This run uses the IHP SG13G2 PDK with a modified .lib file. The gates' delay, capacitance and power values were changed, so the results differ from those of the original IHP SG13G2. The other PDK files (.lef, .gds, wire RC) are unchanged.

--- src/rtl/sc_clk_pkg.sv ---
// Shared types and helpers for the two-phase switched-capacitor clock generator.
package sc_clk_pkg;

  localparam int DEF_CNT_W  = 8;
  localparam int DEF_PCNT_W = 16;

  typedef enum logic [2:0] {
    IDLE,
    PHI1,
    GAP12,
    PHI2,
    GAP21
  } sc_phase_e;

  // Phase and gap lengths of zero are promoted to one cycle so that the
  // dead time can never collapse and every state lasts at least one cycle.
  function automatic logic [31:0] clamp1(input logic [31:0] v);
    return (v == 32'd0) ? 32'd1 : v;
  endfunction

endpackage

--- src/rtl/sc_phase_timer.sv ---
// Loadable down-counter shared by all timed phases; expire flags the last
// cycle of the current phase (count == 1).
module sc_phase_timer
  import sc_clk_pkg::*;
#(
  parameter int CNT_W = DEF_CNT_W
) (
  input  logic             clk,
  input  logic             rst,
  input  logic             load,
  input  logic [CNT_W-1:0] load_val,
  output logic             expire
);

  logic [CNT_W-1:0] cnt;

  // Load on phase entry, otherwise count down and hold at 1.
  always_ff @(posedge clk) begin
    if (rst) begin
      cnt <= CNT_W'(1);
    end else if (load) begin
      cnt <= load_val;
    end else if (cnt > CNT_W'(1)) begin
      cnt <= cnt - CNT_W'(1);
    end
  end

  assign expire = (cnt == CNT_W'(1));

endmodule

--- src/rtl/sc_phase_gen.sv ---
// Two-phase non-overlapping clock generator for the switched-capacitor
// filter. phi1/phi2 are registered decodes of the phase state, so they trail
// the state by one cycle and can never be high together.
module sc_phase_gen
  import sc_clk_pkg::*;
#(
  parameter int CNT_W  = DEF_CNT_W,
  parameter int PCNT_W = DEF_PCNT_W
) (
  input  logic              clk,
  input  logic              rst,
  input  logic              en,
  input  logic [CNT_W-1:0]  phi1_len,
  input  logic [CNT_W-1:0]  phi2_len,
  input  logic [CNT_W-1:0]  dead_len,
  output logic              phi1,
  output logic              phi2,
  output logic              period_done,
  output logic [PCNT_W-1:0] period_cnt,
  output logic              busy
);

  sc_phase_e        st, st_nxt;
  logic [CNT_W-1:0] l1_in, l2_in, d_in;
  logic [CNT_W-1:0] l2_q, d_q;
  logic [CNT_W-1:0] tmr_val;
  logic             tmr_load, tmr_expire;
  logic             stop_q, stop;
  logic             ent_q;

  assign l1_in = CNT_W'(clamp1(32'(phi1_len)));
  assign l2_in = CNT_W'(clamp1(32'(phi2_len)));
  assign d_in  = CNT_W'(clamp1(32'(dead_len)));

  // Once en is seen low the run is winding down; a re-assert is ignored
  // until IDLE has been reached.
  assign stop = stop_q | ~en;

  // Next-state logic; truncated phases still pass through a full gap.
  always_comb begin
    st_nxt = st;
    case (st)
      IDLE:    if (en) st_nxt = PHI1;
      PHI1:    if (stop || tmr_expire) st_nxt = GAP12;
      GAP12:   if (tmr_expire) st_nxt = stop ? IDLE : PHI2;
      PHI2:    if (stop || tmr_expire) st_nxt = GAP21;
      GAP21:   if (tmr_expire) st_nxt = stop ? IDLE : PHI1;
      default: st_nxt = IDLE;
    endcase
  end

  // Timer reload value for the state being entered. L1 is taken straight
  // from the input because it is captured on the same edge PHI1 is entered;
  // the timer itself holds it for the rest of the phase.
  always_comb begin
    tmr_load = (st_nxt != st);
    tmr_val  = CNT_W'(1);
    case (st_nxt)
      PHI1:          tmr_val = l1_in;
      GAP12, GAP21:  tmr_val = d_q;
      PHI2:          tmr_val = l2_q;
      default:       tmr_val = CNT_W'(1);
    endcase
  end

  sc_phase_timer #(.CNT_W(CNT_W)) u_timer (
    .clk      (clk),
    .rst      (rst),
    .load     (tmr_load),
    .load_val (tmr_val),
    .expire   (tmr_expire)
  );

  // State register, stop flag, first-cycle flag and per-period config capture.
  always_ff @(posedge clk) begin
    if (rst) begin
      st     <= IDLE;
      stop_q <= 1'b0;
      ent_q  <= 1'b0;
      l2_q   <= CNT_W'(1);
      d_q    <= CNT_W'(1);
    end else begin
      st     <= st_nxt;
      stop_q <= (st != IDLE && st_nxt != IDLE) ? stop : 1'b0;
      ent_q  <= tmr_load;
      if (st_nxt == PHI1 && st != PHI1) begin
        l2_q <= l2_in;
        d_q  <= d_in;
      end
    end
  end

  // Registered outputs; a completed period is the first cycle of GAP21.
  always_ff @(posedge clk) begin
    if (rst) begin
      phi1        <= 1'b0;
      phi2        <= 1'b0;
      busy        <= 1'b0;
      period_done <= 1'b0;
      period_cnt  <= '0;
    end else begin
      phi1        <= (st == PHI1);
      phi2        <= (st == PHI2);
      busy        <= (st != IDLE);
      period_done <= (st == GAP21) && ent_q;
      if ((st == GAP21) && ent_q) period_cnt <= period_cnt + PCNT_W'(1);
    end
  end

endmodule
--- config.mk ---
export PLATFORM = ihp-sg13g2
export DESIGN_NAME = sc_phase_gen
export DESIGN_NICKNAME = d
export VERILOG_FILES = /design/src/rtl/sc_clk_pkg.sv /design/src/rtl/sc_phase_timer.sv /design/src/rtl/sc_phase_gen.sv
export SDC_FILE = /design/constraint.sdc
export NUM_CORES = 1
export LEC_CHECK = 0
export BUFFER_PORTS_ARGS = -buffer_cell sg13g2_buf_2
export CAP_MARGIN = 20
export CORE_MARGIN = 20
export CORE_UTILIZATION = 51
export CTS_BUF_LIST = sg13g2_buf_16
export DETAILED_ROUTE_END_ITERATION = 10
export GPL_TIMING_DRIVEN = 0
export LIB_FILES = /design/modified/sg13g2_stdcell_typ_1p20V_25C.lib
export PLACE_DENSITY = 0.78
export SKIP_LAST_GASP = 1
export SYNTH_ARGS = -nofsm -noshare
export SYNTH_HDL_FRONTEND = slang
export SYNTH_SLANG_ARGS = --single-unit
export TNS_END_PERCENT = 10
--- constraint.sdc ---
create_clock -name clk -period 1.9 [get_ports clk]
set_input_delay 0.38 -clock clk [delete_from_list [all_inputs] [get_ports clk]]
set_output_delay 0.38 -clock clk [all_outputs]
set_load 0.03 [all_outputs]
--- ihp-sg13g2_excerpts/config.mk ---
# Some lines of ihp-sg13g2/config.mk
# A value set with ?= is a default, which the design's own settings replace.
export DONT_USE_CELLS += \
sg13g2_lgcp_1 \
sg13g2_sighold \
sg13g2_slgcp_1 \
sg13g2_dfrbp_2
export IO_PLACER_V ?= Metal2
export IO_PLACER_H ?= Metal3
export CORE_MARGIN ?= 17.5
export PLACE_DENSITY ?= 0.65
export MIN_ROUTING_LAYER    ?= Metal2
export MAX_ROUTING_LAYER    ?= Metal5
--- ihp-sg13g2_excerpts/tech.lef ---
# Some lines of ihp-sg13g2/lef/sg13g2_tech.lef
LAYER Metal2
  TYPE ROUTING ;
  DIRECTION VERTICAL ;
  PITCH 0.48 ;
  WIDTH 0.20 ;
END Metal2
LAYER Metal3
  TYPE ROUTING ;
  DIRECTION HORIZONTAL ;
  PITCH 0.42 ;
  WIDTH 0.20 ;
END Metal3
LAYER Metal4
  TYPE ROUTING ;
  DIRECTION VERTICAL ;
  PITCH 0.48 ;
  WIDTH 0.20 ;
END Metal4
LAYER Metal5
  TYPE ROUTING ;
  DIRECTION HORIZONTAL ;
  PITCH 0.42 ;
  WIDTH 0.20 ;
END Metal5
# Some lines of ihp-sg13g2/lef/sg13g2_stdcell.lef
SITE CoreSite
  CLASS CORE ;
  SIZE 0.48 BY 3.78 ;
END CoreSite
--- ihp-sg13g2_excerpts/setRC.tcl ---
# Some lines of ihp-sg13g2/setRC.tcl
# Resistance in kohm and capacitance in pF, per um of wire. Final timing uses extracted values instead.
set_layer_rc -layer Metal2 -resistance 2.53519E-03 -capacitance 1.69121E-04
set_layer_rc -layer Metal3 -resistance 1.54329E-03 -capacitance 1.82832E-04
set_layer_rc -layer Metal4 -resistance 6.31424E-04 -capacitance 1.66454E-04
set_layer_rc -layer Metal5 -resistance 6.84051E-04 -capacitance 8.57431E-05
set_wire_rc -signal -resistance 2.07259E-03 -capacitance 1.73072E-04
set_wire_rc -clock -resistance 2.48603E-03 -capacitance 1.44812E-04
--- ihp-sg13g2_excerpts/modified/cells.lib ---
/* modified .lib (not the original values) */
/* Excerpt of the modified library that the flow read. Cells: for some kinds of gate, the type with
   the most total area after synthesis of run 1. It also covers part of the worst setup path after
   synthesis of run 1. Some of that path's arcs have their delay table, with only the index points
   near the path's slews and loads. Of an arc's conditions, only those that set its delay on the
   path are kept. The other tables are samples, cut to their first index points. Other cells,
   attributes and tables are omitted. */
/* /design/modified/sg13g2_stdcell_typ_1p20V_25C.lib (modified) */
library (sg13g2_stdcell_typ_1p20V_25C) {
  delay_model : table_lookup;
  capacitive_load_unit (1,pf);
  leakage_power_unit : "1pW";
  time_unit : "1ns";
  voltage_unit : "1V";
  input_threshold_pct_fall : 50;
  input_threshold_pct_rise : 50;
  nom_voltage : 1.2;
  output_threshold_pct_fall : 50;
  output_threshold_pct_rise : 50;
  slew_lower_threshold_pct_fall : 20;
  slew_lower_threshold_pct_rise : 20;
  slew_upper_threshold_pct_fall : 80;
  slew_upper_threshold_pct_rise : 80;
  power_lut_template (POWER_7x7ds1) {
    variable_1 : input_transition_time;
    variable_2 : total_output_net_capacitance;
  }
  lu_table_template (TIMING_DELAY_7x7ds1) {
    variable_1 : input_net_transition;
    variable_2 : total_output_net_capacitance;
  }
  power_lut_template (passive_POWER_7x1ds1) {
    variable_1 : input_transition_time;
  }
  cell (sg13g2_a21o_1) {
    area : 12.7008;
    pin (X) {
      direction : "output";
      function : "((A1*A2)+B1)";
      timing () {
        related_pin : "B1";
        timing_sense : positive_unate;
        timing_type : combinational;
        when : "(A1 * !A2)";
        cell_rise (TIMING_DELAY_7x7ds1) {
          index_1 ("0.0186, 0.0966, 0.174");
          index_2 ("0.001, 0.0234");
          values ( \
            "0.0809277, 0.182348", \
            "0.133031, 0.236839", \
            "0.165546, 0.272924" \
          );
        }
      }
    }
    pin (A1) {
      direction : "input";
      capacitance : 0.00317957;
      rise_capacitance : 0.00317068;
      fall_capacitance : 0.00318847;
    }
    pin (A2) {
      direction : "input";
      capacitance : 0.00328459;
      rise_capacitance : 0.00333613;
      fall_capacitance : 0.00323304;
    }
    pin (B1) {
      direction : "input";
      capacitance : 0.00307901;
      rise_capacitance : 0.00315427;
      fall_capacitance : 0.00300375;
    }
  }
  cell (sg13g2_a21oi_1) {
    area : 9.072;
    cell_leakage_power : 68.6862;
    pin (Y) {
      direction : "output";
      function : "!((A1*A2)+B1)";
      internal_power () {
        related_pin : "B1";
        rise_power (POWER_7x7ds1) {
          index_1 ("0.0186, 0.0966");
          index_2 ("0.001, 0.0234, 0.039");
          values ( \
            "0.00233707, 0.00280336, 0.00276035", \
            "0.00227512, 0.00254401, 0.00259406" \
          );
        }
      }
    }
    pin (A1) {
      direction : "input";
      capacitance : 0.00352629;
      rise_capacitance : 0.00349353;
      fall_capacitance : 0.00355905;
    }
    pin (A2) {
      direction : "input";
      capacitance : 0.0035679;
      rise_capacitance : 0.00362211;
      fall_capacitance : 0.0035137;
    }
    pin (B1) {
      direction : "input";
      capacitance : 0.0033676;
      rise_capacitance : 0.0034501;
      fall_capacitance : 0.00328511;
    }
  }
  cell (sg13g2_and2_1) {
    area : 9.072;
    pin (X) {
      direction : "output";
      function : "(A*B)";
      timing () {
        related_pin : "A";
        timing_sense : positive_unate;
        timing_type : combinational;
        cell_rise (TIMING_DELAY_7x7ds1) {
          index_1 ("0.0966, 0.174");
          index_2 ("0.001, 0.0234");
          values ( \
            "0.109321, 0.186752", \
            "0.132768, 0.211116" \
          );
        }
      }
    }
    pin (A) {
      direction : "input";
      capacitance : 0.00266969;
      rise_capacitance : 0.00267159;
      fall_capacitance : 0.00266778;
    }
    pin (B) {
      direction : "input";
      capacitance : 0.00266293;
      rise_capacitance : 0.00271897;
      fall_capacitance : 0.00260688;
    }
  }
  cell (sg13g2_and3_1) {
    area : 12.7008;
    cell_leakage_power : 99.7302;
    pin (X) {
      direction : "output";
      function : "(A*B*C)";
    }
    pin (A) {
      direction : "input";
      capacitance : 0.00266251;
      rise_capacitance : 0.00265503;
      fall_capacitance : 0.00266997;
    }
    pin (B) {
      direction : "input";
      capacitance : 0.00264013;
      rise_capacitance : 0.00268436;
      fall_capacitance : 0.0025959;
    }
    pin (C) {
      direction : "input";
      capacitance : 0.0026486;
      rise_capacitance : 0.00270544;
      fall_capacitance : 0.00259177;
    }
  }
  cell (sg13g2_buf_1) {
    area : 7.2576;
    cell_leakage_power : 40.8173;
    pin (X) {
      direction : "output";
      function : "A";
      timing () {
        related_pin : "A";
        timing_sense : positive_unate;
        timing_type : combinational;
        cell_rise (TIMING_DELAY_7x7ds1) {
          index_1 ("0.0186, 0.0966, 0.174");
          index_2 ("0.001, 0.0234");
          values ( \
            "0.0467188, 0.108396", \
            "0.0779958, 0.140274", \
            "0.0975607, 0.160532" \
          );
        }
      }
    }
    pin (A) {
      direction : "input";
      capacitance : 0.00224076;
      rise_capacitance : 0.0022698;
      fall_capacitance : 0.00221171;
    }
  }
  cell (sg13g2_dfrbpq_1) {
    area : 48.9888;
    cell_leakage_power : 224.627;
    pin (Q) {
      direction : "output";
      function : "IQ";
      timing () {
        related_pin : "CLK";
        timing_sense : non_unate;
        timing_type : rising_edge;
        cell_rise (TIMING_DELAY_7x7ds1) {
          index_1 ("0.0186, 0.0966, 0.174");
          index_2 ("0.039, 0.0648");
          values ( \
            "0.254277, 0.323272", \
            "0.291009, 0.35966", \
            "0.315524, 0.384165" \
          );
        }
      }
    }
    pin (CLK) {
      direction : "input";
      capacitance : 0.00310204;
      rise_capacitance : 0.00332567;
      fall_capacitance : 0.00284114;
      internal_power () {
        rise_power (passive_POWER_7x1ds1) {
          index_1 ("0.0186, 0.0966");
          values ( \
            "0.0142504, 0.013752" \
          );
        }
      }
    }
    pin (D) {
      direction : "input";
      capacitance : 0.00158997;
      rise_capacitance : 0.00157867;
      fall_capacitance : 0.00160129;
    }
    pin (RESET_B) {
      direction : "input";
      capacitance : 0.00569706;
      rise_capacitance : 0.00570818;
      fall_capacitance : 0.00568779;
    }
    ff (IQ,IQN) {
      clear : "RESET_B'";
      clocked_on : "CLK";
      next_state : "D";
    }
  }
  cell (sg13g2_inv_1) {
    area : 5.4432;
    cell_leakage_power : 26.4613;
    pin (Y) {
      direction : "output";
      function : "!(A)";
      timing () {
        related_pin : "A";
        timing_sense : negative_unate;
        timing_type : combinational;
        cell_rise (TIMING_DELAY_7x7ds1) {
          index_1 ("0.0186, 0.0966, 0.174");
          index_2 ("0.001, 0.0234, 0.039");
          values ( \
            "0.0222099, 0.0916887, 0.138388", \
            "0.0430201, 0.137569, 0.186129", \
            "0.053416, 0.173912, 0.228136" \
          );
        }
      }
    }
    pin (A) {
      direction : "input";
      capacitance : 0.0029248;
      rise_capacitance : 0.00297758;
      fall_capacitance : 0.00287202;
    }
  }
  cell (sg13g2_mux2_1) {
    area : 18.144;
    cell_leakage_power : 140.413;
    pin (X) {
      direction : "output";
      function : "(!S*A0)+(S*A1)";
      timing () {
        related_pin : "A0";
        timing_sense : positive_unate;
        timing_type : combinational;
        cell_rise (TIMING_DELAY_7x7ds1) {
          index_1 ("0.0186, 0.0966, 0.174");
          index_2 ("0.001, 0.0234");
          values ( \
            "0.074652, 0.141382", \
            "0.108209, 0.175254", \
            "0.131045, 0.198933" \
          );
        }
      }
    }
    pin (A0) {
      direction : "input";
      capacitance : 0.00264152;
      rise_capacitance : 0.00268186;
      fall_capacitance : 0.00260118;
    }
    pin (A1) {
      direction : "input";
      capacitance : 0.00274038;
      rise_capacitance : 0.00278056;
      fall_capacitance : 0.0027002;
    }
    pin (S) {
      direction : "input";
      capacitance : 0.00479779;
      rise_capacitance : 0.00484176;
      fall_capacitance : 0.00475383;
    }
  }
  cell (sg13g2_nand2b_1) {
    area : 9.072;
    cell_leakage_power : 95.1773;
    pin (Y) {
      direction : "output";
      function : "!(!A_N*B)";
      internal_power () {
        related_pin : "B";
        rise_power (POWER_7x7ds1) {
          index_1 ("0.0186, 0.0966");
          index_2 ("0.001, 0.0234, 0.039");
          values ( \
            "0.00191486, 0.00205836, 0.00203381", \
            "0.00177926, 0.00193474, 0.00195738" \
          );
        }
      }
    }
    pin (A_N) {
      direction : "input";
      capacitance : 0.0024664;
      rise_capacitance : 0.00249931;
      fall_capacitance : 0.00243349;
    }
    pin (B) {
      direction : "input";
      capacitance : 0.00332791;
      rise_capacitance : 0.00345808;
      fall_capacitance : 0.00319774;
    }
  }
  cell (sg13g2_nand4_1) {
    area : 10.8864;
    pin (Y) {
      direction : "output";
      function : "!(A*B*C*D)";
      timing () {
        related_pin : "D";
        timing_sense : negative_unate;
        timing_type : combinational;
        cell_fall (TIMING_DELAY_7x7ds1) {
          index_1 ("0.0186, 0.0966, 0.174, 0.3294");
          index_2 ("0.001, 0.0234");
          values ( \
            "0.108673, 0.341766", \
            "0.14252, 0.37988", \
            "0.165715, 0.410601", \
            "0.199762, 0.46376" \
          );
        }
      }
    }
    pin (A) {
      direction : "input";
      capacitance : 0.00315813;
      rise_capacitance : 0.00319272;
      fall_capacitance : 0.00312354;
    }
    pin (B) {
      direction : "input";
      capacitance : 0.00331137;
      rise_capacitance : 0.00341768;
      fall_capacitance : 0.00320506;
    }
    pin (C) {
      direction : "input";
      capacitance : 0.00333198;
      rise_capacitance : 0.00345226;
      fall_capacitance : 0.00321169;
    }
    pin (D) {
      direction : "input";
      capacitance : 0.00329927;
      rise_capacitance : 0.0034334;
      fall_capacitance : 0.00316516;
    }
  }
  cell (sg13g2_nor2_1) {
    area : 7.2576;
    cell_leakage_power : 51.4126;
    pin (Y) {
      direction : "output";
      function : "!(A+B)";
    }
    pin (A) {
      direction : "input";
      capacitance : 0.00301027;
      rise_capacitance : 0.00298206;
      fall_capacitance : 0.00303849;
    }
    pin (B) {
      direction : "input";
      capacitance : 0.00288987;
      rise_capacitance : 0.00296284;
      fall_capacitance : 0.00281689;
    }
  }
  cell (sg13g2_nor4_1) {
    area : 10.8864;
    pin (Y) {
      direction : "output";
      function : "!(A+B+C+D)";
      timing () {
        related_pin : "D";
        timing_sense : negative_unate;
        timing_type : combinational;
        cell_rise (TIMING_DELAY_7x7ds1) {
          index_1 ("0.0966, 0.174, 0.3294");
          index_2 ("0.001, 0.0234");
          values ( \
            "0.112016, 0.428407", \
            "0.134242, 0.460117", \
            "0.166408, 0.527593" \
          );
        }
      }
    }
    pin (A) {
      direction : "input";
      capacitance : 0.00295688;
      rise_capacitance : 0.00292288;
      fall_capacitance : 0.00299088;
    }
    pin (B) {
      direction : "input";
      capacitance : 0.00297297;
      rise_capacitance : 0.00296393;
      fall_capacitance : 0.002982;
    }
    pin (C) {
      direction : "input";
      capacitance : 0.00294261;
      rise_capacitance : 0.00295631;
      fall_capacitance : 0.0029289;
    }
    pin (D) {
      direction : "input";
      capacitance : 0.00280426;
      rise_capacitance : 0.00289522;
      fall_capacitance : 0.00271332;
    }
  }
  cell (sg13g2_nor4_2) {
    area : 21.7728;
    pin (Y) {
      direction : "output";
      function : "!(A+B+C+D)";
      timing () {
        related_pin : "A";
        timing_sense : negative_unate;
        timing_type : combinational;
        cell_rise (TIMING_DELAY_7x7ds1) {
          index_1 ("0.3294, 0.6408");
          index_2 ("0.001, 0.0468");
          values ( \
            "0.205846, 0.54519", \
            "0.236616, 0.612672" \
          );
        }
      }
    }
    pin (A) {
      direction : "input";
      capacitance : 0.00570129;
      rise_capacitance : 0.00563543;
      fall_capacitance : 0.00576715;
    }
    pin (B) {
      direction : "input";
      capacitance : 0.00565999;
      rise_capacitance : 0.00564281;
      fall_capacitance : 0.00567715;
    }
    pin (C) {
      direction : "input";
      capacitance : 0.00561534;
      rise_capacitance : 0.00564315;
      fall_capacitance : 0.00558753;
    }
    pin (D) {
      direction : "input";
      capacitance : 0.00547863;
      rise_capacitance : 0.00566149;
      fall_capacitance : 0.00529577;
    }
  }
  cell (sg13g2_o21ai_1) {
    area : 9.072;
    cell_leakage_power : 58.2544;
    pin (Y) {
      direction : "output";
      function : "!((A1+A2)*B1)";
      timing () {
        related_pin : "A1";
        timing_sense : negative_unate;
        timing_type : combinational;
        cell_rise (TIMING_DELAY_7x7ds1) {
          index_1 ("0.0186, 0.0966, 0.174");
          index_2 ("0.001, 0.0234, 0.039");
          values ( \
            "0.0634994, 0.212446, 0.314435", \
            "0.0905809, 0.24323, 0.345488", \
            "0.10819, 0.269577, 0.372209" \
          );
        }
      }
    }
    pin (A1) {
      direction : "input";
      capacitance : 0.00367499;
      rise_capacitance : 0.00377596;
      fall_capacitance : 0.00357402;
    }
    pin (A2) {
      direction : "input";
      capacitance : 0.00364125;
      rise_capacitance : 0.00384502;
      fall_capacitance : 0.00343749;
    }
    pin (B1) {
      direction : "input";
      capacitance : 0.0034985;
      rise_capacitance : 0.00359659;
      fall_capacitance : 0.00340041;
    }
  }
  cell (sg13g2_or4_1) {
    area : 14.5152;
    cell_leakage_power : 89.3585;
    pin (X) {
      direction : "output";
      function : "(A+B+C+D)";
      timing () {
        related_pin : "A";
        timing_sense : positive_unate;
        timing_type : combinational;
        cell_rise (TIMING_DELAY_7x7ds1) {
          index_1 ("0.0186, 0.0966, 0.174");
          index_2 ("0.001, 0.0234, 0.039");
          values ( \
            "0.078358, 0.159142, 0.210396", \
            "0.128331, 0.208937, 0.260209", \
            "0.162863, 0.244902, 0.295987" \
          );
        }
      }
    }
    pin (A) {
      direction : "input";
      capacitance : 0.00230319;
      rise_capacitance : 0.00231491;
      fall_capacitance : 0.00229147;
    }
    pin (B) {
      direction : "input";
      capacitance : 0.00222246;
      rise_capacitance : 0.0022537;
      fall_capacitance : 0.00219123;
    }
    pin (C) {
      direction : "input";
      capacitance : 0.00219331;
      rise_capacitance : 0.00223868;
      fall_capacitance : 0.00214794;
    }
    pin (D) {
      direction : "input";
      capacitance : 0.00212024;
      rise_capacitance : 0.00221305;
      fall_capacitance : 0.00202743;
    }
  }
  cell (sg13g2_tiehi) {
    area : 7.2576;
    cell_leakage_power : 40.0656;
    pin (L_HI) {
      direction : "output";
      function : "1";
    }
  }
  cell (sg13g2_xnor2_1) {
    area : 14.5152;
    cell_leakage_power : 128.546;
    pin (Y) {
      direction : "output";
      function : "!(A^B)";
      timing () {
        related_pin : "A";
        timing_sense : non_unate;
        timing_type : combinational;
        cell_rise (TIMING_DELAY_7x7ds1) {
          index_1 ("0.0186, 0.0966");
          index_2 ("0.001, 0.0234");
          values ( \
            "0.0609236, 0.208785", \
            "0.0917703, 0.244813" \
          );
        }
      }
    }
    pin (A) {
      direction : "input";
      capacitance : 0.00607153;
      rise_capacitance : 0.00610738;
      fall_capacitance : 0.00603569;
    }
    pin (B) {
      direction : "input";
      capacitance : 0.00549537;
      rise_capacitance : 0.00551838;
      fall_capacitance : 0.00547237;
    }
  }
}
The following results are with the modified .lib, not the original.
* Use of the excerpt's cells after synthesis of run 1
** Instances and area
- dfrbpq_1 :: count 49, area 2400.5 µm²
- a21oi_1 :: count 40, area 362.9 µm²
- nand2b_1 :: count 24, area 217.7 µm²
- nor2_1 :: count 26, area 188.7 µm²
- o21ai_1 :: count 19, area 172.4 µm²
- xnor2_1 :: count 10, area 145.2 µm²
- and3_1 :: count 11, area 139.7 µm²
- buf_1 :: count 18, area 130.6 µm²
- a21o_1 :: count 8, area 101.6 µm²
- inv_1 :: count 14, area 76.2 µm²
- nor4_1 :: count 7, area 76.2 µm²
- and2_1 :: count 8, area 72.6 µm²
- or4_1 :: count 3, area 43.5 µm²
- mux2_1 :: count 2, area 36.3 µm²
- nand4_1 :: count 3, area 32.7 µm²
- nor4_2 :: count 1, area 21.8 µm²
- tiehi :: count 1, area 7.3 µm²
- types not in the excerpt (12) :: count 78, area 772.9 µm²
- total :: count 322, area 4998.7 µm²

* Worst setup path after synthesis of run 1, arc by arc
OpenSTA, ideal clock, no wires.
** Launch
- Path kind :: register to register
- Launch clock arrival :: 0.0000 ns
** Arc by arc
- dfrbpq_1 :: arc CLK->Q, edges rise->rise, slew at the input 0.0000 ns, fanout 4, output load 0.0420 pF, arc delay 0.2536 ns
- and2_1 :: arc A->X, edges rise->rise, slew at the input 0.1705 ns, fanout 2, output load 0.0068 pF, arc delay 0.1521 ns
- nand4_1 :: arc D->Y, edges rise->fall, slew at the input 0.0510 ns, fanout 6, output load 0.0229 pF, arc delay 0.3525 ns
- nor4_2 :: arc A->Y, edges fall->rise, slew at the input 0.3754 ns, fanout 4, output load 0.0158 pF, arc delay 0.3216 ns
- nand4_1 :: arc D->Y, edges rise->fall, slew at the input 0.2479 ns, fanout 3, output load 0.0102 pF, arc delay 0.2860 ns
- nor4_1 :: arc D->Y, edges fall->rise, slew at the input 0.2184 ns, fanout 1, output load 0.0032 pF, arc delay 0.1758 ns
- a21o_1 :: arc B1->X, edges rise->rise, slew at the input 0.1657 ns, fanout 1, output load 0.0016 pF, arc delay 0.1648 ns
** At the end point
- Arrival :: 1.7064 ns
- Data required time :: 1.7823 ns
- Setup slack :: 0.0760 ns

The following results are with the modified .lib, not the original.
==> Implementation_results.wiki, run 1 <==
{| class="wikitable"
! Metric !! Value
|-
| Layout Nets || 486
|-
| Total routed wirelength || 10,200 µm
|-
| Endpoints failing hold || 0
|-
| Placeable core area || 9300 µm²
|-
| Number of max-fanout violations in the final report || 0
|-
| Number of ports placed on the die boundary || 47
|-
| Synth top area cells || sg13g2_dfrbpq_1 (48%), sg13g2_a21oi_1 (7.3%), sg13g2_nand2b_1 (4.4%)
|-
| Global-route congestion overflow total || 0
|-
| Max Clock Skew || 0.00244 ns
|-
| Clock root buffer || sg13g2_buf_16
|-
| Largest family of logic cells by synthesized area || simple AND/OR/NAND/NOR gates
|-
| Post-synthesis sequential area ratio || 48.0%
|-
| Crit path launch type || flop
|-
| Number of buffers added to fix hold violations after cts || 0
|-
| Top routing layer used || Metal4
|-
| Weighted congestion at the end of routability-driven global placement || 0.542
|-
| Die boundary height || 139 µm
|-
| Row cnt || 25
|-
| Layout cell share with drive strength beyond 1 || 17.9%
|-
| Hold crit path type || reg -> reg
|-
| DRC violation total after the first TritonRoute iteration || 193
|-
| Result of the run || completed
|-
| Metal4 WL post-DR || 437 µm
|-
| Worst R2R Setup Slack || 0.05 ns
|-
| Clock insertion delay at the later pin of the skew report || 0.15 ns
|-
| Number of vias per cell after detailed routing || 5.58
|-
| Summed instance area of the synthesized netlist || 5000 µm²
|-
| Maximum fanout along the worst path || 8
|-
| Num CTS Buffers || 9
|-
| Count of inserted antenna diode cells || 0
|-
| Sum of routed wire segments on Metal2 || 5610 µm
|-
| Maximum vdd ir drop || 5.00 mV
|-
| First-pass GRT wire length || 16,200 µm
|-
| Layout overhead on the synthesized area || 30.4%
|-
| Detailed-route via count || 2,589
|-
| TritonCTS Sinks || 49
|-
| Final Max Tran Viols || 0
|-
| Count of buffers from port buffering || 45
|-
| Global-route usage over all layers || 7.32%
|-
| Yosys warning count || 1
|-
| Count of distinct cell types in the synthesized netlist || 29
|-
| Number of fillers in the final layout || 444
|-
| Final total power || 0.00428 W
|-
| Max_cap viols || 0
|-
| Share of the synthesized netlist area taken by xor and xnor gates || 4.94%
|-
| Required time of the critical path || 1.88 ns
|-
| Arr. time, crit path || 1.83 ns
|-
| Post-synthesis sequential element count || 49
|-
| Post-DR wirelength/cell || 22.0 µm
|-
| DIE WIDTH || 139 µm
|-
| Tapcell count || 0
|-
| Routed wl Metal3 || 4170 µm
|-
| Final min period || 1.85 ns
|-
| Buffer depth of the longest clock path || 2
|-
| DRC errors left || 0
|-
| Clock-pin transition on the worst setup and hold timing paths || 0.02 ns
|-
| Hold Slack || 0.319 ns
|-
| H-tree levels || 3
|-
| Endpoint class of the critical path || flop
|-
| Setup repair after global routing missed its margin || true
|-
| Number of antenna violations at the first check in global routing || 0
|-
| Worst slew pin tran || 0.511 ns
|-
| Slew HR || 79.6%
|-
| Syn Inst Count || 322
|-
| Lkg Pwr || 130 nW
|-
| Initial cell density of the core || 53.8%
|-
| Power density over cell area || 657 nW/µm²
|-
| Proportion of synthesized area in mux cells || 0.726%
|-
| Die ar. || 19,300 µm²
|-
| Number of iterations in the first detailed-routing pass || 4
|-
| Tcrit/Tclk final || 97.2%
|-
| Compound-cell area share of the yosys netlist || 15.4%
|-
| Detailed-placement wirelength estimate || 7920 µm
|-
| Clock tree from TritonCTS || built
|-
| Basic-gate share of the synthesized area counting and, or, nand and nor cells || 26.2%
|-
| Pin count of the biggest net entering global routing || 9
|-
| Area share of the leading cell type in the synthesized netlist || 48.0%
|-
| Final setup viols || 0
|-
| ANT nets after route || 0
|-
| WS Path Type || reg -> reg
|-
| Library cell occupying the most area in the post-synthesis netlist || sg13g2_dfrbpq_1
|-
| Highest attainable clock frequency || 541 MHz
|-
| Number of global-route vias before repair || 2,581
|-
| Avg Inst Size Synth || 15.5 µm²
|}
## placed cells by master, fill, tap and decap left out, types with 2 or more instances in the layout
cell type        count
sg13g2_inv_1        20
sg13g2_buf_1        38
sg13g2_o21ai_1      19
sg13g2_buf_16        9
sg13g2_dfrbpq_1     46
sg13g2_xnor2_1      10
sg13g2_nor4_2        2
sg13g2_or2_2         2
sg13g2_dfrbpq_2      3
sg13g2_nor3_1       11
sg13g2_buf_2        57
sg13g2_nand2_1      27
sg13g2_or2_1         4
sg13g2_tiehi        49
sg13g2_a21o_1        8
sg13g2_and3_1       10
sg13g2_nand4_1       3
sg13g2_nor2b_2       3
sg13g2_buf_8         2
sg13g2_xor2_1        7
sg13g2_a221oi_1      9
sg13g2_nor2b_1       3
sg13g2_mux2_1        2
sg13g2_a21oi_1      40
sg13g2_nand3_1       7
sg13g2_nor4_1        6
sg13g2_and2_1        8
sg13g2_or4_1         3
sg13g2_nor2_1       26
sg13g2_nand2b_1     23
## per-layer routing
layer	GRT usage, %	vias to the layer above
Metal1	-	1383
Metal2	19.2	1140
Metal3	11.0	66
Metal4	0.168	0
Metal5	0	-
## power by group
group          switching (W)  internal (W)
Clock               0.000324      0.000564
Combinational       0.000696      0.000525
Sequential         0.0000898       0.00208
## sequential cells by signal, summed over array words and instances, names as in the netlist
| signal | count |
|---|---|
| period_done | 1 |
| ent_q | 1 |
| d_q | 8 |
| u_timer.cnt | 8 |
| st | 3 |
| phi2 | 1 |
| l2_q | 8 |
| period_cnt | 16 |
| busy | 1 |
| stop_q | 1 |
| phi1 | 1 |
## per-stage QoR
step | cells | instance area (µm²) | setup TNS, ns | util, % | worst slack (ns)
floorplan | 370 | 5350 | 0 | - | 0.0760
global placement | 415 | 5760 | -0.668 | 61.9 | -0.185
detailed placement | 429 | 5860 | -2.40 | 63.0 | -0.499
CTS | 454 | 6390 | -0.00495 | 68.7 | -0.00495
global route | 464 | 6520 | -0.0363 | 70.1 | -0.0280
finish | 464 | 6520 | 0 | 70.1 | 0.0523
## worst max-delay path, cell delays in order (launching register included)
cell	delay, ns
sg13g2_dfrbpq_2	0.19
sg13g2_nor4_2	0.21
sg13g2_nand3_1	0.15
sg13g2_buf_2	0.11
sg13g2_a221oi_1	0.25
sg13g2_buf_2	0.13
sg13g2_buf_2	0.09
sg13g2_buf_8	0.08
sg13g2_and3_1	0.13
sg13g2_o21ai_1	0.07
sg13g2_a221oi_1	0.26
## cells by family after synthesis
family | Yosys count
AOI/OAI and AO/OA | 76
xor gates and xnor gates | 17
buffers and inverters | 33
DFF | 49
muxes | 2
other | 1
and+or+nand+nor | 144
## worst paths after layout
check,startpoint,endpoint,cells after the start
hold reg to reg,st[1]$_SDFF_PP0_,phi1$_SDFF_PP0_,2
setup reg to reg,u_timer.cnt[2]$_SDFFE_PP0P_,u_timer.cnt[6]$_SDFFE_PP0P_,10
setup / recovery,u_timer.cnt[2]$_SDFFE_PP0P_,u_timer.cnt[6]$_SDFFE_PP0P_,10
hold / removal,st[1]$_SDFF_PP0_,phi1$_SDFF_PP0_,2
## cell type report
type / count / area, µm² / area share [%]
flip-flops and latches: 49 / 2410 / 36.9
multi-input cells: 239 / 2390 / 36.7
repair buffers: 79 / 688 / 10.6
clock buffers: 9 / 408 / 6.26
tie cells: 49 / 356 / 5.46
plain buffers: 18 / 152 / 2.34
inverters: 14 / 78.0 / 1.20
clock inverters: 7 / 38.1 / 0.585
## repair_timing
| action | CTS | global route |
|---|---|---|
| setup buffers | 10 | 10 |
| pin swaps | 8 | 8 |
| hold endpoints to repair | 0 | 0 |
| gates resized for setup | 5 | 17 |
| endpoints found under the setup margin | 17 | 24 |
## cell usage after synthesis (all sizes together)
master	instances
nand2	28
nand2b	24
nor2	27
and3	11
or4	3
buf	19
nor2b	6
nor4	8
dfrbpq	49
nand3	7
o21ai	19
tiehi	1
or3	1
xor2	7
mux2	2
and2	8
a21o	8
or2	6
and4	1
nand4	3
a221oi	9
nor3	11
a21oi	40
xnor2	10
inv	14
Power figures use the tool's default switching activity.
==> inputs of run 2 (changes only) <==
RECOVER_POWER = 100   (was default)
SKIP_LAST_GASP = default   (was 1)
The following results are with the modified .lib, not the original.
==> run 2 against run 1 <==
Effect of this change: setup slack better by 0.0045 ns; critical path depth is the same; flip-flop and latch count stayed put; first-iteration DRC count down 7.8%; sequential power is essentially flat; die area stayed put; register-to-register slack about the same; core utilization down 0.33 points; power hardly changed; final cell count stayed put.
==> Implementation_results.wiki, run 2 (same netlist as run 1, synthesis figures left out) <==
{| class="wikitable"
! Metric !! Value
|-
| Worst R2R Setup Slack || 0.06 ns (about the same)
|-
| Tapcell count || 0 (unchanged)
|-
| Register cell area after layout || 2410 µm² (unchanged)
|-
| Commonest non-fill, non-tap cells in the layout || sg13g2_buf_1 (58), sg13g2_tiehi (49), sg13g2_dfrbpq_1 (46)
|-
| Die ar. || 19,300 µm² (unchanged)
|-
| Final min period || 1.84 ns (-0.00451 ns)
|-
| WS Path Type || reg -> reg
|-
| Metal4 WL post-DR || 453 µm (+3.7%)
|-
| Buf/Inv on CP || 4 (unchanged)
|-
| Number of buffers added to fix hold violations after cts || 0 (unchanged)
|-
| Detailed-route via count || 2,599 (+0.39%)
|-
| Layout overhead on the synthesized area || 29.8%
|-
| Number of antenna violations at the first check in global routing || 0 (unchanged)
|-
| Number of ports placed on the die boundary || 47 (unchanged)
|-
| Endpoint of the worst hold path || phi1$_SDFF_PP0_
|-
| Weighted congestion at the end of routability-driven global placement || 0.542 (unchanged)
|-
| Placeable core area || 9300 µm² (unchanged)
|-
| Hold Startpoint || st[1]$_SDFF_PP0_
|-
| Hold Slack || 0.322 ns (+0.00236 ns)
|-
| Clock root buffer || sg13g2_buf_16
|-
| Final setup viols || 0 (unchanged)
|-
| Global-route congestion overflow total || 0 (unchanged)
|-
| Worst reg2reg path depth || 10 (unchanged)
|-
| Max FFs per register || 16 (unchanged)
|-
| Max_cap viols || 0 (unchanged)
|-
| H-tree levels || 3 (unchanged)
|-
| Count of buffers from port buffering || 45 (unchanged)
|-
| Slew HR || 79.6% (about the same)
|-
| Die boundary height || 139 µm (unchanged)
|-
| Maximum fanout along the worst path || 8 (unchanged)
|-
| Layout cell share with drive strength beyond 1 || 13.8% (-4.1 points)
|-
| Clock-pin transition on the worst setup and hold timing paths || 0.02 ns (about the same)
|-
| Power density over cell area || 660 nW/µm² (+0.47%)
|-
| Pin count of the biggest net entering global routing || 9 (unchanged)
|-
| DRC errors left || 0 (unchanged)
|-
| Sum of routed wire segments on Metal2 || 5570 µm (-0.64%)
|-
| Number of vias per cell after detailed routing || 5.60 (+0.39%)
|-
| Count of inserted antenna diode cells || 0 (unchanged)
|-
| Number of max-fanout violations in the final report || 0 (unchanged)
|-
| Sw frac || 26.0% (+0.036 points)
|-
| Final total power || 0.00428 W (about the same)
|-
| Crit path launch type || flop
|-
| Sequential group share of total power || 50.7% (about the same)
|-
| Max Clock Skew || 0.00243 ns (-0.0000159 ns)
|-
| Setup repair after global routing missed its margin || true
|-
| Hold crit path type || reg -> reg
|-
| Most flops, register || period_cnt
|-
| Internal cell power || 0.00317 W (about the same)
|-
| Proportion of power drawn by combinational gates || 28.5% (about the same)
|-
| CP Cell Sequence || nor4_2 -> nand3_1 -> buf_2 -> a221oi_1 -> buf_2 -> buf_2 -> buf_8 -> and3_1 -> o21ai_1 -> a221oi_1
|-
| Routed wl Metal3 || 4190 µm (+0.48%)
|-
| Post-DR wirelength/cell || 22.0 µm (unchanged)
|-
| Net load switching power || 0.00111 W (+0.13%)
|-
| Number of fillers in the final layout || 455 (+2.5%)
|-
| Top routing layer used || Metal4
|-
| CP peak stage delay || 0.26 ns (about the same)
|-
| Layout Nets || 486 (unchanged)
|-
| DIE WIDTH || 139 µm (unchanged)
|-
| Most common cell on crit path || sg13g2_buf_2
|-
| Maximum vdd ir drop || 5.00 mV (about the same)
|-
| Dominant delay contributor by cell family on the critical path || compound AO/OA/AOI/OAI gates
|-
| Relative contribution of the clock network to total power || 20.7% (about the same)
|-
| ANT nets after route || 0 (unchanged)
|-
| Num CTS Buffers || 9 (unchanged)
|-
| TritonCTS Sinks || 49 (unchanged)
|-
| First-pass GRT wire length || 16,200 µm (unchanged)
|-
| Total routed wirelength || 10,200 µm (unchanged)
|-
| Slowest cell on crit path || sg13g2_a221oi_1
|-
| Number of iterations in the first detailed-routing pass || 4 (unchanged)
|-
| Lkg Pwr || 129 nW (-0.44%)
|-
| Area of the multi-input gates || 2400 µm² (+0.23%)
|-
| Initial cell density of the core || 53.8% (unchanged)
|-
| Arr. time, crit path || 1.83 ns (about the same)
|-
| Clock insertion delay at the later pin of the skew report || 0.15 ns (about the same)
|-
| Tcrit/Tclk final || 97.0% (-0.24 points)
|-
| FF-to-FF Start || u_timer.cnt[2]$_SDFFE_PP0P_
|-
| Buffer depth of the longest clock path || 2 (unchanged)
|-
| Highest attainable clock frequency || 543 MHz (+0.25%)
|-
| Global-route usage over all layers || 7.32% (unchanged)
|-
| Final Max Tran Viols || 0 (unchanged)
|-
| Clock tree from TritonCTS || built
|-
| Most common library cell in the layout ignoring fill and taps || sg13g2_buf_1
|-
| Row cnt || 25 (unchanged)
|-
| Number of global-route vias before repair || 2,582 (+0.039%)
|-
| Required time of the critical path || 1.88 ns (about the same)
|-
| DRC violation total after the first TritonRoute iteration || 178 (-7.8%)
|-
| Hold-critical path depth || 2 (unchanged)
|-
| Detailed-placement wirelength estimate || 7920 µm (unchanged)
|-
| Result of the run || completed
|-
| Crit Reg-Reg Endpoint || u_timer.cnt[6]$_SDFFE_PP0P_
|-
| Endpoints failing hold || 0 (unchanged)
|-
| Endpoint class of the critical path || flop
|-
| Worst slew pin tran || 0.510 ns (-0.000107 ns)
|}
[run 2: per-layer routing]
layer   vias up  track usage (%)
Metal5        -                0
Metal4        0            0.168
Metal3       73             11.0
Metal2     1144             19.2
Metal1     1382                -
[run 2: how the worst max path moves through the flow]
stage | depth (start not counted) | slack (ns) | from | endpoint
floorplan | 6 | 0.08 | period_cnt[0]$_SDFFE_PP0P_ | period_cnt[15]$_SDFFE_PP0P_
global placement | 7 | -0.19 | st[1]$_SDFF_PP0_ | period_cnt[15]$_SDFFE_PP0P_
detailed placement | 8 | -0.50 | st[1]$_SDFF_PP0_ | period_cnt[15]$_SDFFE_PP0P_
CTS | 9 | -0.005 | u_timer.cnt[5]$_SDFFE_PP0P_ | u_timer.cnt[6]$_SDFFE_PP0P_
global route | 10 | -0.008 | st[1]$_SDFF_PP0_ | period_cnt[15]$_SDFFE_PP0P_
finish | 10 | 0.06 | u_timer.cnt[2]$_SDFFE_PP0P_ | u_timer.cnt[6]$_SDFFE_PP0P_
[run 2: power by group through the flow]
| stage | Clock [W] | Sequential [W] | Combinational (W) |
|---|---|---|---|
| floorplan | 0 | 0.00216 | 0.000801 |
| global placement | 0 | 0.00217 | 0.000997 |
| detailed placement | 0 | 0.00217 | 0.00106 |
| CTS | 0.000904 | 0.00216 | 0.00111 |
| global route | 0.000941 | 0.00218 | 0.00133 |
| finish | 0.000888 | 0.00217 | 0.00122 |
[run 2: area by class of cell]
type	count	area share [%]
timing repair buffer	79	10.0
inverter	14	1.20
clock inverter	7	0.587
multi-input combinational	239	37.0
sequential	49	37.1
buffer	18	2.35
tie	49	5.48
clock buffer	9	6.29
[run 2: worst reg2reg max path, delay by kind of cell, from the launching register on]
kind,cells,stage delay [ns]
simple gates,3,0.49
buf+inv,4,0.41
flops,1,0.19
compound gates,3,0.58
[run 2: metrics by stage]
step,util [%],setup slack (ns),instances,TNS [ns],instance area (µm²)
final,69.8,0.0568,464,0,6490
after detailed placement,63.0,-0.499,429,-2.40,5860
after floorplan,-,0.0760,370,0,5350
after CTS,68.7,-0.00495,454,-0.00495,6390
after global placement,61.9,-0.185,415,-0.668,5760
after global routing,69.8,-0.00827,464,-0.0112,6490
[run 2: timing repair]
item | CTS | global route
setup buffers | 10 | 10
gates resized for setup | 5 | 18
endpoints found under the setup margin | 17 | 24
pin swaps | 8 | 8
==> inputs of run 3 (changes only) <==
CORE_ASPECT_RATIO = 2   (was default)
GPL_ROUTABILITY_DRIVEN = 0   (was default)
The following results are with the modified .lib, not the original.
==> run 3 against run 2 <==
Effect of this change: sequential share of layout area shrank 0.32 points; cell area grew 0.87%; register-to-register slack improved by 0.02 ns; final cell count unchanged; count of clock-buffer cells in the layout unchanged; critical endpoint is now u_timer.cnt[7]$_SDFFE_PP0P_.
==> Implementation_results.wiki, run 3 (same netlist as run 1, synthesis figures left out) <==
{| class="wikitable"
! Metric !! Value
|-
| Result of the run || completed
|-
| Crit Reg-Reg Endpoint || u_timer.cnt[7]$_SDFFE_PP0P_
|-
| DRC errors left || 0 (unchanged)
|-
| Detailed-placement wirelength estimate || 8010 µm (+1.2%)
|-
| Layout overhead on the synthesized area || 30.9%
|-
| WS Path Type || reg -> reg
|-
| Hold crit path type || reg -> reg
|-
| Endpoints failing hold || 0 (unchanged)
|-
| Number of ports placed on the die boundary || 47 (unchanged)
|-
| Endpoint class of the critical path || flop
|-
| Area of the multi-input gates || 2380 µm² (-0.53%)
|-
| Layout cell share with drive strength beyond 1 || 13.4% (-0.43 points)
|-
| DRC violation total after the first TritonRoute iteration || 207 (+16%)
|-
| Worst slew pin tran || 0.551 ns (+0.0406 ns)
|-
| Global-route usage over all layers || 7.26% (-0.061 points)
|-
| FF-to-FF Start || u_timer.cnt[5]$_SDFFE_PP0P_
|-
| Post-detailed-placement cell area || 5860 µm² (unchanged)
|-
| Layout Nets || 486 (unchanged)
|-
| Final setup viols || 0 (unchanged)
|-
| Register cell area after layout || 2410 µm² (unchanged)
|-
| Most flops, register || period_cnt
|-
| Number of antenna violations at the first check in global routing || 0 (unchanged)
|-
| Clock tree from TritonCTS || built
|-
| Count of inserted antenna diode cells || 0 (unchanged)
|-
| Slew HR || 78.0% (-1.6 points)
|-
| Number of instances in the placed design || 429 (unchanged)
|-
| Utilization of the core after routing || 69.1% (-0.68 points)
|-
| Clock root buffer || sg13g2_buf_16
|-
| Placeable core area || 9470 µm² (+1.9%)
|-
| Buffer depth of the longest clock path || 2 (unchanged)
|-
| H-tree levels || 3 (unchanged)
|-
| CP peak stage delay || 0.25 ns (about the same)
|-
| Max_cap viols || 0 (unchanged)
|-
| Global-route congestion overflow total || 0 (unchanged)
|-
| Number of fillers in the final layout || 488 (+7.3%)
|-
| Hold-critical path depth || 2 (unchanged)
|-
| Post-DR wirelength/cell || 22.1 µm (+0.53%)
|-
| Post-Layout Inst Area || 6540 µm² (+0.87%)
|-
| Number of global-route vias before repair || 2,502 (-3.1%)
|-
| Clock-pin transition on the worst setup and hold timing paths || 0.02 ns (about the same)
|-
| Maximum vdd ir drop || 6.94 mV (+39%)
|-
| Die ar. || 19,800 µm² (+2.5%)
|-
| Final min period || 1.83 ns (-0.0168 ns)
|-
| Row cnt || 36 (+44%)
|-
| Tcrit/Tclk final || 96.1% (-0.88 points)
|-
| Final total power || 0.00434 W (+1.4%)
|-
| Arr. time, crit path || 1.83 ns (about the same)
|-
| Count of buffers from port buffering || 45 (unchanged)
|-
| Max FFs per register || 16 (unchanged)
|-
| Clock insertion delay at the later pin of the skew report || 0.15 ns (about the same)
|-
| Num CTS Buffers || 9 (unchanged)
|-
| Power density over cell area || 664 nW/µm² (+0.53%)
|-
| First-pass GRT wire length || 15,900 µm (-1.7%)
|-
| Highest attainable clock frequency || 548 MHz (+0.92%)
|-
| Number of max-fanout violations in the final report || 0 (unchanged)
|-
| Initial cell density of the core || 52.8% (-0.98 points)
|-
| Hold Startpoint || st[1]$_SDFF_PP0_
|-
| Most common library cell in the layout ignoring fill and taps || sg13g2_buf_1
|-
| TritonCTS Sinks || 49 (unchanged)
|-
| Commonest non-fill, non-tap cells in the layout || sg13g2_buf_1 (56), sg13g2_tiehi (49), sg13g2_dfrbpq_1 (46)
|-
| Pin count of the biggest net entering global routing || 9 (unchanged)
|-
| Slowest cell on crit path || sg13g2_a221oi_1
|-
| Max Clock Skew || 0.00249 ns (+0.0000659 ns)
|-
| Required time of the critical path || 1.90 ns (+0.02 ns)
|-
| Number of vias per cell after detailed routing || 5.75 (+2.7%)
|-
| Tapcell count || 0 (unchanged)
|-
| Worst R2R Setup Slack || 0.07 ns (+0.02 ns)
|-
| Most common cell on crit path || sg13g2_a221oi_1
|-
| Endpoint of the worst hold path || phi1$_SDFF_PP0_
|-
| Worst reg2reg path depth || 11 (+1)
|-
| Filler-free cell count of the finished design || 464 (unchanged)
|-
| Total routed wirelength || 10,300 µm (+0.53%)
|-
| Number of buffers added to fix hold violations after cts || 0 (unchanged)
|-
| Lkg Pwr || 132 nW (+2.3%)
|-
| Detailed-route via count || 2,669 (+2.7%)
|-
| Number of iterations in the first detailed-routing pass || 4 (unchanged)
|-
| CP Cell Sequence || nor4_2 -> nand3_1 -> buf_4 -> a221oi_1 -> buf_2 -> buf_8 -> buf_16 -> buf_1 -> and3_1 -> o21ai_1 -> a221oi_1
|-
| Crit path launch type || flop
|-
| DIE WIDTH || 110 µm (-21%)
|-
| Die boundary height || 180 µm (+30%)
|-
| ANT nets after route || 0 (unchanged)
|-
| Setup repair after global routing missed its margin || true
|-
| Maximum fanout along the worst path || 7 (-1)
|-
| Final Max Tran Viols || 0 (unchanged)
|}
## run 3: report_power, final
group,switching [W],total [W],internal (W)
logic,0.000708,0.00128,0.000574
clock network,0.000331,0.000896,0.000564
registers,0.0000815,0.00216,0.00208
## run 3: worst max-delay path: cells and delay by family (launching register included)
family,cells,cell delay (ns)
compound gates,3,0.51
buf+inv,5,0.47
flops,1,0.19
simple gates,3,0.51
## run 3: worst max-delay path by stage
stage | start | to
floorplan | period_cnt[0]$_SDFFE_PP0P_ | period_cnt[15]$_SDFFE_PP0P_
global placement | st[1]$_SDFF_PP0_ | period_cnt[15]$_SDFFE_PP0P_
detailed placement | st[1]$_SDFF_PP0_ | period_cnt[15]$_SDFFE_PP0P_
CTS | u_timer.cnt[2]$_SDFFE_PP0P_ | u_timer.cnt[3]$_SDFFE_PP0P_
global route | u_timer.cnt[5]$_SDFFE_PP0P_ | u_timer.cnt[6]$_SDFFE_PP0P_
finish | u_timer.cnt[5]$_SDFFE_PP0P_ | u_timer.cnt[7]$_SDFFE_PP0P_
## run 3: final cells by class
class | count | area share [%]
buffer | 18 | 2.69
timing repair buffer | 79 | 10.7
inverter | 14 | 1.16
clock buffer | 9 | 6.24
sequential | 49 | 36.8
multi-input combinational | 239 | 36.4
tie | 49 | 5.44
clock inverter | 7 | 0.582
## run 3: through the flow
| step | hold slack (ns) | worst slack, ns | TNS [ns] |
|---|---|---|---|
| 5_1_grt | 0.347 | -0.120 | -0.527 |
| 6_report | 0.330 | 0.0736 | 0 |
| 4_1_cts | 0.328 | -0.0238 | -0.0463 |
| 2_1_floorplan | 0.316 | 0.0760 | 0 |
| 3_5_place_dp | 0.326 | -0.428 | -2.64 |
| 3_3_place_gp | 0.329 | -0.209 | -1.08 |
## run 3: timing repair
item                       in CTS  in global routing
setup endpoints to repair      14                 25
gates cloned                    0                  0
resized for setup               6                 24
setup buffers                   5                 15
pin swaps                       4                 11
## run 3: per-layer routing
layer   vias up  global-route usage [%]  part of all wire [%]  wire [µm]
Metal4        0                   0.143                   5.5        569
Metal3       88                    8.62                    35       3630
Metal2     1203                    22.0                    59       6070
Metal5        -                       0                     0          0
Metal1     1378                       -                     -          -
